This run uses the IHP SG13G2 PDK with a modified .lib file. The gates' delay, capacitance and power values were changed, so the results differ from those of the original IHP SG13G2. The other PDK files (.lef, .gds, wire RC) are unchanged.

$ cat src/rtl/bram_byte_writer.sv
// -----------------------------------------------------------------------------
// bram_byte_writer
//
// Loads a byte-wide lookup table at run time. A start command captures a base
// address and a length. The block then takes bytes from a valid/ready stream
// and writes them to consecutive addresses, wrapping past the top of the table.
// A separate read port with one cycle of latency serves the consumer logic.
//
// The storage is written so that it maps onto a single RAMB18E2 in x9 mode.
// Port B is the write port, addressed by the internal pointer. Port A is the
// read port: it has no output register, and its output latch is cleared by
// reset. BRAM_LOC names the site that the placement constraints pin the RAM to.
//
// Parameters
//   ADDR_W     byte address width, 1..11 (2048 entries at most)
//   BRAM_LOC   placement site of the RAM
//
// Ports
//   clock      single clock for both RAM ports
//   reset      synchronous, active-high
//   start      command strobe, sampled only while idle
//   base_addr  first write address, captured on an accepted start
//   len        byte count 0..2^ADDR_W; larger values are clamped
//   in_valid   stream byte valid
//   in_ready   stream byte ready (high while writing)
//   in_data    stream byte
//   busy       high while writing
//   done       one-cycle pulse when a command completes
//   rd_addr    read address
//   rd_data    read data, valid the cycle after rd_addr
// -----------------------------------------------------------------------------
module bram_byte_writer #(
    parameter int ADDR_W   = 8,
    parameter     BRAM_LOC = "RAMB18_X0Y3"
) (
    input  logic              clock,
    input  logic              reset,
    input  logic              start,
    input  logic [ADDR_W-1:0] base_addr,
    input  logic [ADDR_W:0]   len,
    input  logic              in_valid,
    output logic              in_ready,
    input  logic [7:0]        in_data,
    output logic              busy,
    output logic              done,
    input  logic [ADDR_W-1:0] rd_addr,
    output logic [7:0]        rd_data
);

    localparam int            depth   = 1 << ADDR_W;
    localparam logic [ADDR_W:0] max_len = {1'b1, {ADDR_W{1'b0}}};
    localparam logic [ADDR_W:0] one     = {{ADDR_W{1'b0}}, 1'b1};

    // Refuse to elaborate for widths the RAM cannot hold or without a site.
    if (ADDR_W < 1 || ADDR_W > 11 || BRAM_LOC == "") begin : g_bad_param
        $error("bram_byte_writer: ADDR_W must be 1..11 and BRAM_LOC non-empty");
    end

    typedef enum logic [1:0] {
        IDLE  = 2'd0,
        WRITE = 2'd1,
        DONE  = 2'd2
    } state_t;

    state_t              state_q, state_d;
    logic [ADDR_W-1:0]   ptr_q;
    logic [ADDR_W:0]     rem_q;
    logic                xfer;
    logic                wr_en;
    logic [7:0]          rd_q;

    (* ram_style = "block" *)
    logic [7:0]          mem [depth];

    assign xfer  = in_valid & in_ready;
    // The byte presented on the reset edge must not land in the table.
    assign wr_en = xfer & ~reset;

    // -------------------------------------------------------------------------
    // State register
    // -------------------------------------------------------------------------
    // NOTE: sequential state uses non-blocking assignments so every register
    // samples the values from before the edge, independent of block order.
    always_ff @(posedge clock) begin
        if (reset) begin
            state_q <= IDLE;
        end else begin
            state_q <= state_d;
        end
    end

    // -------------------------------------------------------------------------
    // Next state and outputs
    // -------------------------------------------------------------------------
    // NOTE: every output of this block gets a default first, so no path leaves
    // a signal unassigned and no latch is inferred.
    always_comb begin
        state_d  = state_q;
        in_ready = 1'b0;
        busy     = 1'b0;
        done     = 1'b0;
        case (state_q)
            IDLE: begin
                if (start) begin
                    state_d = (len == '0) ? DONE : WRITE;
                end
            end
            WRITE: begin
                in_ready = 1'b1;
                busy     = 1'b1;
                // The transfer that consumes the last remaining byte ends the command.
                if (in_valid && rem_q == one) begin
                    state_d = DONE;
                end
            end
            DONE: begin
                done    = 1'b1;
                state_d = IDLE;
            end
            default: begin
                state_d = IDLE;
            end
        endcase
    end

    // -------------------------------------------------------------------------
    // Write pointer and remaining count
    // -------------------------------------------------------------------------
    always_ff @(posedge clock) begin
        if (reset) begin
            ptr_q <= '0;
            rem_q <= '0;
        end else if (state_q == IDLE && start) begin
            ptr_q <= base_addr;
            rem_q <= (len > max_len) ? max_len : len;
        end else if (xfer) begin
            // Pointer width equals the address width, so it wraps past the top.
            ptr_q <= ptr_q + 1'b1;
            rem_q <= rem_q - one;
        end
    end

    // -------------------------------------------------------------------------
    // Storage: port B write
    // -------------------------------------------------------------------------
    // NOTE: the array has no reset; block RAM contents cannot be cleared by a
    // reset, and the table must survive a reset anyway.
    always_ff @(posedge clock) begin
        if (wr_en) begin
            mem[ptr_q] <= in_data;
        end
    end

    // -------------------------------------------------------------------------
    // Storage: port A read, one cycle latency, output latch cleared by reset
    // -------------------------------------------------------------------------
    always_ff @(posedge clock) begin
        if (reset) begin
            rd_q <= 8'h00;
        end else begin
            rd_q <= mem[rd_addr];
        end
    end

    assign rd_data = rd_q;

endmodule
$ cat config.mk
export PLATFORM = ihp-sg13g2
export DESIGN_NAME = bram_byte_writer
export DESIGN_NICKNAME = d
export VERILOG_FILES = /design/src/rtl/bram_byte_writer.sv
export SDC_FILE = /design/constraint.sdc
export NUM_CORES = 2
export LEC_CHECK = 0
export BUFFER_PORTS_ARGS = -buffer_cell sg13g2_buf_2
export CORE_MARGIN = 25
export CORE_UTILIZATION = 25
export CTS_BUF_LIST = sg13g2_buf_4 sg13g2_buf_8
export DETAILED_ROUTE_END_ITERATION = 10
export HOLD_SLACK_MARGIN = 0.1
export LIB_FILES = /design/modified/sg13g2_stdcell_typ_1p20V_25C.lib
export PLACE_DENSITY = 0.41
export SYNTH_ARGS = -nofsm -noshare
export SYNTH_HDL_FRONTEND = slang
export SYNTH_SLANG_ARGS = --single-unit
$ cat constraint.sdc
create_clock -name clock -period 1.7 [get_ports clock]
set_input_delay 0.085 -clock clock [delete_from_list [all_inputs] [get_ports clock]]
set_output_delay 0.085 -clock clock [all_outputs]
set_load 0.02 [all_outputs]
$ cat ihp-sg13g2_excerpts/config.mk
# Some lines of ihp-sg13g2/config.mk
# The design's config.mk overrides what is set with ?=.
export DONT_USE_CELLS += \
sg13g2_lgcp_1 \
sg13g2_sighold \
sg13g2_slgcp_1 \
sg13g2_dfrbp_2
export IO_PLACER_V ?= Metal2
export IO_PLACER_H ?= Metal3
export CORE_MARGIN ?= 17.5
export PLACE_DENSITY ?= 0.65
export MIN_ROUTING_LAYER    ?= Metal2
export MAX_ROUTING_LAYER    ?= Metal5
$ cat ihp-sg13g2_excerpts/tech.lef
# Some lines of ihp-sg13g2/lef/sg13g2_tech.lef
LAYER Metal2
  TYPE ROUTING ;
  DIRECTION VERTICAL ;
  PITCH 0.48 ;
  WIDTH 0.20 ;
END Metal2
LAYER Metal3
  TYPE ROUTING ;
  DIRECTION HORIZONTAL ;
  PITCH 0.42 ;
  WIDTH 0.20 ;
END Metal3
LAYER Metal4
  TYPE ROUTING ;
  DIRECTION VERTICAL ;
  PITCH 0.48 ;
  WIDTH 0.20 ;
END Metal4
LAYER Metal5
  TYPE ROUTING ;
  DIRECTION HORIZONTAL ;
  PITCH 0.42 ;
  WIDTH 0.20 ;
END Metal5
# Some lines of ihp-sg13g2/lef/sg13g2_stdcell.lef
SITE CoreSite
  CLASS CORE ;
  SIZE 0.48 BY 3.78 ;
END CoreSite
$ cat ihp-sg13g2_excerpts/setRC.tcl
# Some lines of ihp-sg13g2/setRC.tcl
# kohm/um and pF/um, for estimates until the routed wires are extracted.
set_layer_rc -layer Metal2 -resistance 2.53519E-03 -capacitance 1.69121E-04
set_layer_rc -layer Metal3 -resistance 1.54329E-03 -capacitance 1.82832E-04
set_layer_rc -layer Metal4 -resistance 6.31424E-04 -capacitance 1.66454E-04
set_layer_rc -layer Metal5 -resistance 6.84051E-04 -capacitance 8.57431E-05
set_wire_rc -signal -resistance 2.07259E-03 -capacitance 1.73072E-04
set_wire_rc -clock -resistance 2.48603E-03 -capacitance 1.44812E-04
$ cat ihp-sg13g2_excerpts/modified/cells.lib
/* modified .lib: these are not the original PDK's values */
/* Excerpt of the modified library that the flow read. Cells: for some kinds of gate, the type with
   the most total area after synthesis. Some cells of the worst setup path after synthesis are
   included. Delay tables are given for some arcs of that path, cut to the rows and columns near its
   slews and loads. Where several tables fit an arc's edges, the slowest sets its delay; tables that
   set no delay on this path are left out. Further tables are examples, with their first few index
   points only. Everything else is left out. */
/* /design/modified/sg13g2_stdcell_typ_1p20V_25C.lib (modified) */
library (sg13g2_stdcell_typ_1p20V_25C) {
  delay_model : table_lookup;
  capacitive_load_unit (1,pf);
  leakage_power_unit : "1pW";
  time_unit : "1ns";
  voltage_unit : "1V";
  input_threshold_pct_fall : 50;
  input_threshold_pct_rise : 50;
  nom_voltage : 1.2;
  output_threshold_pct_fall : 50;
  output_threshold_pct_rise : 50;
  slew_lower_threshold_pct_fall : 20;
  slew_lower_threshold_pct_rise : 20;
  slew_upper_threshold_pct_fall : 80;
  slew_upper_threshold_pct_rise : 80;
  power_lut_template (POWER_7x7ds1) {
    variable_1 : input_transition_time;
    variable_2 : total_output_net_capacitance;
  }
  lu_table_template (TIMING_DELAY_7x7ds1) {
    variable_1 : input_net_transition;
    variable_2 : total_output_net_capacitance;
  }
  power_lut_template (passive_POWER_7x1ds1) {
    variable_1 : input_transition_time;
  }
  cell (sg13g2_a221oi_1) {
    area : 14.5152;
    cell_leakage_power : 247.834;
    pin (Y) {
      direction : "output";
      function : "!((A1*A2)+(B1*B2)+C1)";
      timing () {
        related_pin : "A2";
        timing_sense : negative_unate;
        timing_type : combinational;
        when : "(A1 * B1 * !B2 * !C1)";
        cell_rise (TIMING_DELAY_7x7ds1) {
          index_1 ("0.0186, 0.0966, 0.174");
          index_2 ("0.001, 0.0234");
          values ( \
            "0.116249, 0.311913", \
            "0.14591, 0.342807", \
            "0.166061, 0.365758" \
          );
        }
      }
    }
    pin (A1) {
      direction : "input";
      capacitance : 0.00243257;
      rise_capacitance : 0.00241182;
      fall_capacitance : 0.00245332;
    }
    pin (A2) {
      direction : "input";
      capacitance : 0.00246203;
      rise_capacitance : 0.00250162;
      fall_capacitance : 0.00242244;
    }
    pin (B1) {
      direction : "input";
      capacitance : 0.00239811;
      rise_capacitance : 0.00239129;
      fall_capacitance : 0.00240494;
    }
    pin (B2) {
      direction : "input";
      capacitance : 0.00247688;
      rise_capacitance : 0.0025299;
      fall_capacitance : 0.00242387;
    }
    pin (C1) {
      direction : "input";
      capacitance : 0.00234184;
      rise_capacitance : 0.00240536;
      fall_capacitance : 0.00227831;
    }
  }
  cell (sg13g2_and2_1) {
    area : 9.072;
    cell_leakage_power : 195.406;
    pin (X) {
      direction : "output";
      function : "(A*B)";
      timing () {
        related_pin : "A";
        timing_sense : positive_unate;
        timing_type : combinational;
        cell_rise (TIMING_DELAY_7x7ds1) {
          index_1 ("0.0186, 0.0966, 0.174");
          index_2 ("0.001, 0.0234");
          values ( \
            "0.053701, 0.109416", \
            "0.0797746, 0.136278", \
            "0.0968849, 0.154058" \
          );
        }
      }
    }
    pin (A) {
      direction : "input";
      capacitance : 0.00266969;
      rise_capacitance : 0.00267159;
      fall_capacitance : 0.00266778;
    }
    pin (B) {
      direction : "input";
      capacitance : 0.00266293;
      rise_capacitance : 0.00271897;
      fall_capacitance : 0.00260688;
    }
  }
  cell (sg13g2_buf_4) {
    area : 14.5152;
    cell_leakage_power : 775.914;
    pin (X) {
      direction : "output";
      function : "A";
      internal_power () {
        related_pin : "A";
        rise_power (POWER_7x7ds1) {
          index_1 ("0.0186, 0.0966, 0.174");
          index_2 ("0.001, 0.0936");
          values ( \
            "0.0109425, 0.0120228", \
            "0.0107822, 0.0115356", \
            "0.0109505, 0.0113815" \
          );
        }
      }
    }
    pin (A) {
      direction : "input";
      capacitance : 0.0039613;
      rise_capacitance : 0.00412934;
      fall_capacitance : 0.00379327;
    }
  }
  cell (sg13g2_buf_8) {
    area : 23.5872;
    pin (X) {
      direction : "output";
      function : "A";
      timing () {
        related_pin : "A";
        timing_sense : positive_unate;
        timing_type : combinational;
        cell_rise (TIMING_DELAY_7x7ds1) {
          index_1 ("0.0186, 0.0966");
          index_2 ("0.001, 0.1872");
          values ( \
            "0.0636923, 0.146731", \
            "0.106793, 0.191172" \
          );
        }
      }
    }
    pin (A) {
      direction : "input";
      capacitance : 0.00916538;
      rise_capacitance : 0.00931847;
      fall_capacitance : 0.00901231;
    }
  }
  cell (sg13g2_dfrbpq_1) {
    area : 48.9888;
    cell_leakage_power : 638.145;
    pin (Q) {
      direction : "output";
      function : "IQ";
      timing () {
        related_pin : "CLK";
        timing_sense : non_unate;
        timing_type : rising_edge;
        cell_rise (TIMING_DELAY_7x7ds1) {
          index_1 ("0.0186, 0.0966, 0.174");
          index_2 ("0.001, 0.0234");
          values ( \
            "0.137555, 0.194969", \
            "0.170617, 0.228538", \
            "0.193206, 0.25102" \
          );
        }
      }
    }
    pin (CLK) {
      direction : "input";
      capacitance : 0.00329592;
      rise_capacitance : 0.00353353;
      fall_capacitance : 0.00301871;
      internal_power () {
        rise_power (passive_POWER_7x1ds1) {
          index_1 ("0.0186, 0.0966, 0.174");
          values ( \
            "0.00530246, 0.00511704, 0.00512971" \
          );
        }
      }
    }
    pin (D) {
      direction : "input";
      capacitance : 0.00168935;
      rise_capacitance : 0.00167734;
      fall_capacitance : 0.00170137;
    }
    pin (RESET_B) {
      direction : "input";
      capacitance : 0.00605313;
      rise_capacitance : 0.00606494;
      fall_capacitance : 0.00604327;
    }
    ff (IQ,IQN) {
      clear : "RESET_B'";
      clocked_on : "CLK";
      next_state : "D";
    }
  }
  cell (sg13g2_inv_1) {
    area : 5.4432;
    cell_leakage_power : 139.237;
    pin (Y) {
      direction : "output";
      function : "!(A)";
      timing () {
        related_pin : "A";
        timing_sense : negative_unate;
        timing_type : combinational;
        cell_rise (TIMING_DELAY_7x7ds1) {
          index_1 ("0.0186, 0.0966, 0.174");
          index_2 ("0.001, 0.0234, 0.039");
          values ( \
            "0.0152179, 0.0628237, 0.0948214", \
            "0.0294767, 0.0942605, 0.127533", \
            "0.0365999, 0.119162, 0.156315" \
          );
        }
      }
    }
    pin (A) {
      direction : "input";
      capacitance : 0.00321154;
      rise_capacitance : 0.0032695;
      fall_capacitance : 0.0031536;
    }
  }
  cell (sg13g2_mux2_1) {
    area : 18.144;
    cell_leakage_power : 374.435;
    pin (X) {
      direction : "output";
      function : "(!S*A0)+(S*A1)";
      internal_power () {
        related_pin : "S";
        rise_power (POWER_7x7ds1) {
          index_1 ("0.0186, 0.0966");
          index_2 ("0.001, 0.0234");
          values ( \
            "0.00680758, 0.00709303", \
            "0.00673907, 0.00701005" \
          );
        }
      }
    }
    pin (A0) {
      direction : "input";
      capacitance : 0.0025303;
      rise_capacitance : 0.00256894;
      fall_capacitance : 0.00249165;
    }
    pin (A1) {
      direction : "input";
      capacitance : 0.002625;
      rise_capacitance : 0.00266348;
      fall_capacitance : 0.00258651;
    }
    pin (S) {
      direction : "input";
      capacitance : 0.00459578;
      rise_capacitance : 0.0046379;
      fall_capacitance : 0.00455367;
    }
  }
  cell (sg13g2_mux4_1) {
    area : 38.1024;
    pin (X) {
      direction : "output";
      function : "(A0*(!S0*!S1))+(A1*(S0*!S1))+(A2*(!S0*S1))+(A3*(S0*S1))";
      timing () {
        related_pin : "S0";
        timing_sense : negative_unate;
        timing_type : combinational;
        when : "(A2 * !A3 * S1)";
        cell_fall (TIMING_DELAY_7x7ds1) {
          index_1 ("0.0966, 0.174, 0.3294");
          index_2 ("0.001, 0.0234, 0.039");
          values ( \
            "0.250838, 0.337297, 0.380455", \
            "0.277863, 0.364228, 0.406917", \
            "0.317627, 0.403788, 0.446303" \
          );
        }
      }
    }
    pin (A0) {
      direction : "input";
      capacitance : 0.00253198;
      rise_capacitance : 0.00257155;
      fall_capacitance : 0.00249242;
    }
    pin (A1) {
      direction : "input";
      capacitance : 0.00251136;
      rise_capacitance : 0.0025485;
      fall_capacitance : 0.00247424;
    }
    pin (A2) {
      direction : "input";
      capacitance : 0.00253076;
      rise_capacitance : 0.00256875;
      fall_capacitance : 0.00249276;
    }
    pin (A3) {
      direction : "input";
      capacitance : 0.00258696;
      rise_capacitance : 0.00262388;
      fall_capacitance : 0.00255002;
    }
    pin (S0) {
      direction : "input";
      capacitance : 0.00750639;
      rise_capacitance : 0.0089459;
      fall_capacitance : 0.00606688;
    }
    pin (S1) {
      direction : "input";
      capacitance : 0.00456643;
      rise_capacitance : 0.0046167;
      fall_capacitance : 0.00451615;
    }
  }
  cell (sg13g2_nand2_2) {
    area : 10.8864;
    cell_leakage_power : 340.461;
    pin (Y) {
      direction : "output";
      function : "!(A*B)";
      timing () {
        related_pin : "A";
        timing_sense : negative_unate;
        timing_type : combinational;
        cell_rise (TIMING_DELAY_7x7ds1) {
          index_1 ("0.0186, 0.0966");
          index_2 ("0.001, 0.0468, 0.078");
          values ( \
            "0.027396, 0.116169, 0.174288", \
            "0.0522223, 0.173332, 0.233468" \
          );
        }
      }
    }
    pin (A) {
      direction : "input";
      capacitance : 0.00570345;
      rise_capacitance : 0.0057979;
      fall_capacitance : 0.00560901;
    }
    pin (B) {
      direction : "input";
      capacitance : 0.00582739;
      rise_capacitance : 0.00607136;
      fall_capacitance : 0.00558343;
    }
  }
  cell (sg13g2_nor2_1) {
    area : 7.2576;
    cell_leakage_power : 124.385;
    pin (Y) {
      direction : "output";
      function : "!(A+B)";
    }
    pin (A) {
      direction : "input";
      capacitance : 0.00307109;
      rise_capacitance : 0.0030423;
      fall_capacitance : 0.00309987;
    }
    pin (B) {
      direction : "input";
      capacitance : 0.00294825;
      rise_capacitance : 0.0030227;
      fall_capacitance : 0.00287379;
    }
  }
  cell (sg13g2_nor4_1) {
    area : 10.8864;
    pin (Y) {
      direction : "output";
      function : "!(A+B+C+D)";
      timing () {
        related_pin : "B";
        timing_sense : negative_unate;
        timing_type : combinational;
        cell_fall (TIMING_DELAY_7x7ds1) {
          index_1 ("0.0966, 0.174, 0.3294");
          index_2 ("0.001, 0.0234");
          values ( \
            "0.0716635, 0.149079", \
            "0.0939338, 0.191205", \
            "0.124469, 0.255604" \
          );
        }
      }
    }
    pin (A) {
      direction : "input";
      capacitance : 0.00301662;
      rise_capacitance : 0.00298192;
      fall_capacitance : 0.0030513;
    }
    pin (B) {
      direction : "input";
      capacitance : 0.00303303;
      rise_capacitance : 0.00302381;
      fall_capacitance : 0.00304224;
    }
    pin (C) {
      direction : "input";
      capacitance : 0.00300205;
      rise_capacitance : 0.00301603;
      fall_capacitance : 0.00298806;
    }
    pin (D) {
      direction : "input";
      capacitance : 0.00286092;
      rise_capacitance : 0.0029537;
      fall_capacitance : 0.00276814;
    }
  }
  cell (sg13g2_o21ai_1) {
    area : 9.072;
    cell_leakage_power : 182.362;
    pin (Y) {
      direction : "output";
      function : "!((A1+A2)*B1)";
      timing () {
        related_pin : "A1";
        timing_sense : negative_unate;
        timing_type : combinational;
        cell_rise (TIMING_DELAY_7x7ds1) {
          index_1 ("0.0186, 0.0966, 0.174");
          index_2 ("0.001, 0.0234, 0.039");
          values ( \
            "0.0681783, 0.2281, 0.337604", \
            "0.0972553, 0.261153, 0.370945", \
            "0.116162, 0.28944, 0.399635" \
          );
        }
      }
    }
    pin (A1) {
      direction : "input";
      capacitance : 0.00337155;
      rise_capacitance : 0.00346418;
      fall_capacitance : 0.00327892;
    }
    pin (A2) {
      direction : "input";
      capacitance : 0.0033406;
      rise_capacitance : 0.00352754;
      fall_capacitance : 0.00315366;
    }
    pin (B1) {
      direction : "input";
      capacitance : 0.00320963;
      rise_capacitance : 0.00329962;
      fall_capacitance : 0.00311964;
    }
  }
  cell (sg13g2_or2_1) {
    area : 9.072;
    cell_leakage_power : 147.066;
    pin (X) {
      direction : "output";
      function : "(A+B)";
    }
    pin (A) {
      direction : "input";
      capacitance : 0.00239469;
      rise_capacitance : 0.00238552;
      fall_capacitance : 0.00240384;
    }
    pin (B) {
      direction : "input";
      capacitance : 0.00222821;
      rise_capacitance : 0.00227849;
      fall_capacitance : 0.00217791;
    }
  }
  cell (sg13g2_or3_1) {
    area : 12.7008;
    pin (X) {
      direction : "output";
      function : "(A+B+C)";
      timing () {
        related_pin : "A";
        timing_sense : positive_unate;
        timing_type : combinational;
        cell_fall (TIMING_DELAY_7x7ds1) {
          index_1 ("0.0186, 0.0966");
          index_2 ("0.001, 0.0234, 0.039");
          values ( \
            "0.135624, 0.212067, 0.250698", \
            "0.163172, 0.239773, 0.278768" \
          );
        }
      }
    }
    pin (A) {
      direction : "input";
      capacitance : 0.0025164;
      rise_capacitance : 0.00252667;
      fall_capacitance : 0.00250615;
    }
    pin (B) {
      direction : "input";
      capacitance : 0.0024518;
      rise_capacitance : 0.00248745;
      fall_capacitance : 0.00241615;
    }
    pin (C) {
      direction : "input";
      capacitance : 0.00233099;
      rise_capacitance : 0.00242441;
      fall_capacitance : 0.00223758;
    }
  }
  cell (sg13g2_tiehi) {
    area : 7.2576;
    cell_leakage_power : 117.294;
    pin (L_HI) {
      direction : "output";
      function : "1";
    }
  }
  cell (sg13g2_xor2_1) {
    area : 14.5152;
    cell_leakage_power : 232.869;
    pin (X) {
      direction : "output";
      function : "(A^B)";
      timing () {
        related_pin : "A";
        timing_sense : non_unate;
        timing_type : combinational;
        cell_rise (TIMING_DELAY_7x7ds1) {
          index_1 ("0.0186, 0.0966, 0.174");
          index_2 ("0.001, 0.0234, 0.039");
          values ( \
            "0.0428701, 0.139187, 0.205154", \
            "0.0637579, 0.16335, 0.229532", \
            "0.0765405, 0.18369, 0.250426" \
          );
        }
      }
    }
    pin (A) {
      direction : "input";
      capacitance : 0.00568782;
      rise_capacitance : 0.00575551;
      fall_capacitance : 0.00562011;
    }
    pin (B) {
      direction : "input";
      capacitance : 0.00508425;
      rise_capacitance : 0.0051646;
      fall_capacitance : 0.00500391;
    }
  }
}
# results with the modified .lib
# --- Word level (Yosys, flattened, before mapping) ---
# Memories as Yosys holds them, arrays and structs flattened. A register that Yosys moved wholly into a read port is not among the register bits.
# Index checks and enable logic that the tools add are counted.
op_classes:
  n_addsub: 2
  order_cmp: 1
  n_eq_ne: 5
  mux: 13
  bitwise: 3
  n_reduce_logical: 6
op_table:
  columns: ["operator", "count"]
  rows:
  - ["2-to-1 mux 9 bit", 3]
  - ["2-to-1 mux 8 bit", 2]
  - ["equality test 9 x 1 -> 1 bit (second input constant)", 1]
  - ["greater-than comparator 9 bit (second input constant)", 1]
  - ["logical NOT 9 bit", 1]
  - ["subtractor 9 x 1 -> 9 bit (second input constant)", 1]
  - ["adder 8 x 1 -> 8 bit (second input constant)", 1]
  - ["2-to-1 mux 2 bit", 3]
  - ["2-to-1 mux 1 bit", 4]
  - ["!= test 2 bit (second input constant)", 2]
  - ["case mux 2 bit (2 select lines)", 1]
  - ["AND 1 bit", 2]
  - ["equality test 2 x 1 -> 1 bit (second input constant)", 1]
  - ["equality test 2 bit (second input constant)", 1]
  - ["logical AND 1 bit", 2]
  - ["logical NOT 2 bit", 1]
  - ["AND reduction 2 bit", 1]
  - ["nonzero test 2 bit", 1]
  - ["inverter 1 bit", 1]
word_totals:
  ff_bits: 19
  mem_bits_rw: 2048
  input_bits: 37
  output_inout_bits: 11
  elab_cells: 34
  n_memories: 1
memory_table:
  columns: ["memory", "depth", "word_bits", "read_ports", "rd_clocked_by_memory_dff", "write_ports", "line", "rtl"]
  rows:
  - ["mem", 256, 8, 1, 1, 1, "73", "logic [7:0] mem [depth];"]

# --- Longest topological paths before layout ---
logic_depth:
  word_depth: 6
  mapped_depth: 12
  ltp_nobuf: 7

# --- Worst setup path before layout ---
# Ideal clock, no wire load.
synth_path:
  path_type: "input-to-reg"
  start: "in rd_addr[2]"
  end: "reg rd_q[4] (netlist: rd_data[4]), read port of mem"
  setup_ns: 0.107
  arrival_time_ns: 1.441
  t_required_ns: 1.593
  path_slack_ns: 0.152
  path_stages: 9
  path_buffers: 4
  cell_sequence: "buf_8 > buf_8 > buf_4 > buf_4 > mux4_1 > mux4_1 > a221oi_1 > nor4_1 > or3_1"
synth_rtl:
  columns: ["element", "line", "rtl"]
  rows:
  - ["from (decl)", "46", "input logic [ADDR_W-1:0] rd_addr,"]
  - ["to (decl)", "70", "logic [7:0] rd_q;"]

# --- Use of the excerpt's cells after synthesis ---
synth_cells_by_type:
  columns: ["cell", "count", "area_um2"]
  rows:
  - ["dfrbpq_1", 2075, 101651.8]
  - ["mux2_1", 2144, 38900.7]
  - ["mux4_1", 527, 20080.0]
  - ["buf_4", 311, 4514.2]
  - ["buf_8", 115, 2712.5]
  - ["nand2_2", 152, 1654.7]
  - ["o21ai_1", 86, 780.2]
  - ["nor2_1", 95, 689.5]
  - ["a221oi_1", 45, 653.2]
  - ["and2_1", 19, 172.4]
  - ["or2_1", 12, 108.9]
  - ["inv_1", 19, 103.4]
  - ["nor4_1", 9, 98.0]
  - ["or3_1", 7, 88.9]
  - ["xor2_1", 3, 43.5]
  - ["tiehi", 1, 7.3]
  - ["other types (20)", 956, 8622.2]
  - ["total", 6576, 180881.3]

# --- Worst setup path after synthesis, arc by arc ---
# Ideal clock, no wire load.
synth_path_start:
  path_type: "input-to-reg"
  input_arrival_ns: 0.0850
synth_arcs:
  columns: ["cell", "arc", "edge_in_out", "input_slew_ns", "fanout", "load_pF", "arc_delay_ns"]
  rows:
  - ["buf_8", "A -> X", "rise -> rise", 0.0000, 6, 0.0442, 0.0726]
  - ["buf_8", "A -> X", "rise -> rise", 0.0394, 7, 0.0548, 0.0993]
  - ["buf_4", "A -> X", "rise -> rise", 0.0470, 10, 0.0588, 0.1522]
  - ["buf_4", "A -> X", "rise -> rise", 0.0850, 10, 0.0851, 0.2006]
  - ["mux4_1", "S0 -> X", "rise -> fall", 0.1135, 1, 0.0026, 0.2627]
  - ["mux4_1", "A3 -> X", "fall -> fall", 0.0403, 1, 0.0024, 0.1983]
  - ["a221oi_1", "A2 -> Y", "fall -> rise", 0.0395, 1, 0.0030, 0.1419]
  - ["nor4_1", "B -> Y", "rise -> fall", 0.1063, 1, 0.0025, 0.0798]
  - ["or3_1", "A -> X", "fall -> fall", 0.0487, 1, 0.0017, 0.1486]
synth_capture:
  arrival_time_ns: 1.4410
  t_required_ns: 1.5928
  path_slack_ns: 0.1518

# results with the modified .lib
==> run_results.csv <==
group,metric,value,unit
finish,drive_gt1_share,17.2,%
drt,dr.pass1.iters,5,
global_routing,grt_max_degree,17,
sta,drv_fanout,7,
clock_network,clockRootBuffer,"buf_8",
power,peakVddDrop,0.00980,V
clock_network,insertion_delay,0.71,ns
synthesis,synth_top_area_share,56.2,%
clock_network,cts_tree,"done",
power,fin_total_pwr,62.8,mW
synthesis,syn_area,0.181,mm^2
drt,ant_nets,0,
power,power_density,286,mW/mm^2
sta,clock.fmax,0.476,GHz
floorplanning,taps,0,
sta,slew_violations,0,
sta,hold_viol_final,0,
synthesis,ys_types,36,
run,drv_cap,0,
sta,timing.final.ws_setup,-0.402,ns
sta,rsz0062_at_grt,"true",
status,outcome,"finished, violations left",
sta,min_period,2.10,ns
place,pre_cts_ws,-1.29,ns
power,p_leak,65200,nW
setup_path,path_class,"primary input to flop",
synthesis,synthTopCellsByArea,"dfrbpq_1, mux2_1, mux4_1",
global_routing,grt_pass1_vias,67100,
worst_hold_path,min-delay-path-class,"primary input to flop",
global_routing,grt_overflow_total,0,
clock_network,h-tree-depth,6,
sta,final.setup_skew,0.0252,ns
clock_network,cts.sinks,2075,
floorplanning,dieWidth,901,um
place,place_area,0.208,mm^2
setup_path,crit_path_start_kind,"primary input",
drt,post_drt_via_cell_ratio,5.92,
sta,fin_crit_sh,124,%
setup_path,endpoint_kind,"flop",
synthesis,synthTopCellsByCount,"mux2_1, dfrbpq_1, mux4_1",
floorplanning,io_pins,48,
synthesis,syn_area_per_cell,27.5,um^2
drt,drt_iter0_drc,2456,
floorplanning,die_height,901,um
place,gp_congestion,0.442,
finish,final_util,30.6,%
floorplanning,start_util,25.1,%
global_routing,grt_usage,7.40,%
sta,slew_headroom,77.7,%
floorplanning,dieArea,0.811,mm^2
synthesis,ys_ff_latch,2075,
status,violations,"fanout limit, setup timing",
clock_network,cts_made_buffers,330,
finish,final_cells,9976,
clock_network,clk_pin_slew,0.04,ns
synthesis,synth_area_leader_cell,"dfrbpq_1",
setup_path,path_max_fanout,7,
drt,finalWirelength,481000,um
synthesis,synth_cells,6576,
drt,dr_total_vias,59100,
place,io_buffers,47,
floorplanning,row_count,224,
drt,drc_errors,0,
setup_path,crit_required,2.30,ns
synthesis,synth.most_common_cell,"mux2_1",
synthesis,synth_ff_type,"dfrbpq_1",
clock_network,clockBufferDepth,4,
finish,syn_to_final_growth,21.6,%
finish,fin_area,0.220,mm^2
floorplanning,coreArea,0.720,mm^2
synthesis,ys_warn_count,1,
drt,wl_per_cell,48.2,um
place,placedCellCount,9493,
setup_path,cp_data_arrival_time,2.70,ns
place,hpwl,370000,um
global_routing,grt_pass1_wl,656000,um
global_routing,antenna_found_initial,11,
sta,finalSetupViolCount,1608,
sta,worst_pin_slew,0.559,ns
synthesis,ys_seq_area_share,56.2,%
finish,final_net_count,9944,
-- timing repair --
item / in CTS / in global routing
hold buffers: 62 / 2
resized for setup: 128 / 110
pin swaps: 20 / 19
setup buffers: 12 / 13
setup endpoints to repair: 2000 / 2055
hold endpoints to repair: 633 / 2
-- final timing paths --
kind	startpoint	cells after the start	slack (ns)	to
max	rd_addr[5]	14	-0.40	rd_data[1]
min	in_data[2]	4	0.24	mem[236][2]
max reg2reg	mem[117][7]	8	-0.19	rd_data[7]
min reg2reg	mem[87][0]	1	0.30	mem[87][0]
-- power by group --
group / total, mW / internal [mW] / switching (mW)
clock: 25.4 / 10.3 / 15.0
combinational: 5.31 / 2.04 / 3.27
sequential: 32.2 / 32.0 / 0.210
total: 62.8 / 44.3 / 18.5
-- registers in the layout, summed over array words and instances, names as in the netlist --
| name | cells |
|---|---|
| state_q | 2 |
| ptr_q | 8 |
| rem_q | 9 |
| mem | 2048 |
| rd_data | 8 |
-- layout by cell type, fill, tap and decap left out, drive strengths merged, types with 13 or more instances in the layout --
master | netlist | final
mux2 | 2144 | 2144
nor2b | 16 | 16
mux4 | 527 | 527
nor2 | 99 | 99
inv | 19 | 28
nand2 | 356 | 356
dlygate4sd3 | 0 | 63
a22oi | 44 | 44
nand2b | 104 | 104
o21ai | 86 | 86
nor3 | 31 | 31
buf | 803 | 2054
nand4 | 22 | 22
and2 | 19 | 19
a221oi | 45 | 45
nand3b | 13 | 13
tiehi | 1 | 2075
dfrbpq | 2075 | 2075
nand3 | 72 | 72
a21oi | 48 | 48
-- per-layer routing --
metal   GRT usage, %  up-vias  routed length (um)
Metal1             -    30800                   -
Metal2          16.6    27800              244000
Metal3          13.2      390              234000
Metal4        0.0238       10                3010
Metal5             0        -                  46
-- final cells by class --
class	count	area (um^2)
Clock buffer	389	9180
Antenna cell	3	16.3
Inverter	19	103
Timing Repair Buffer	1728	25100
Clock inverter	9	56.2
Fill cell	45600	500000
Multi-Input combinational cell	3678	68900
Tie cell	2075	15100
Sequential cell	2075	102000
-- critical path: stages --
cell,delay (ns)
buf_2,0.27
inv_1,0.13
buf_16,0.13
dlygate4sd3_1,0.56
buf_16,0.16
nor2_1,0.14
buf_8,0.14
buf_2,0.22
buf_4,0.18
a221oi_1,0.08
o21ai_1,0.07
nand3_1,0.26
buf_4,0.18
and4_1,0.07
-- cells by family (layout without fill, tap and decap cells) --
logic type	after synthesis	after routing	synth area share, %
AOI/OAI and AO/OA	233	233	1.37
xor gates and xnor gates	4	4	0.0321
buffers and inverters	822	2145	5.95
DFF	2075	2075	56.2
muxes	2671	2671	32.6
other	1	2078	0.00401
and+or+nand+nor	770	770	3.85
-- metrics by stage --
stage          setup TNS (ns)  hold slack, ns
3_5_place_dp          -257.09           0.290
3_3_place_gp          -269.03           0.283
4_1_cts               -154.83           0.118
5_1_grt               -432.99           0.122
2_1_floorplan               0           0.194
6_report              -100.05           0.244
No activity file was read; power rests on OpenSTA's default activity.
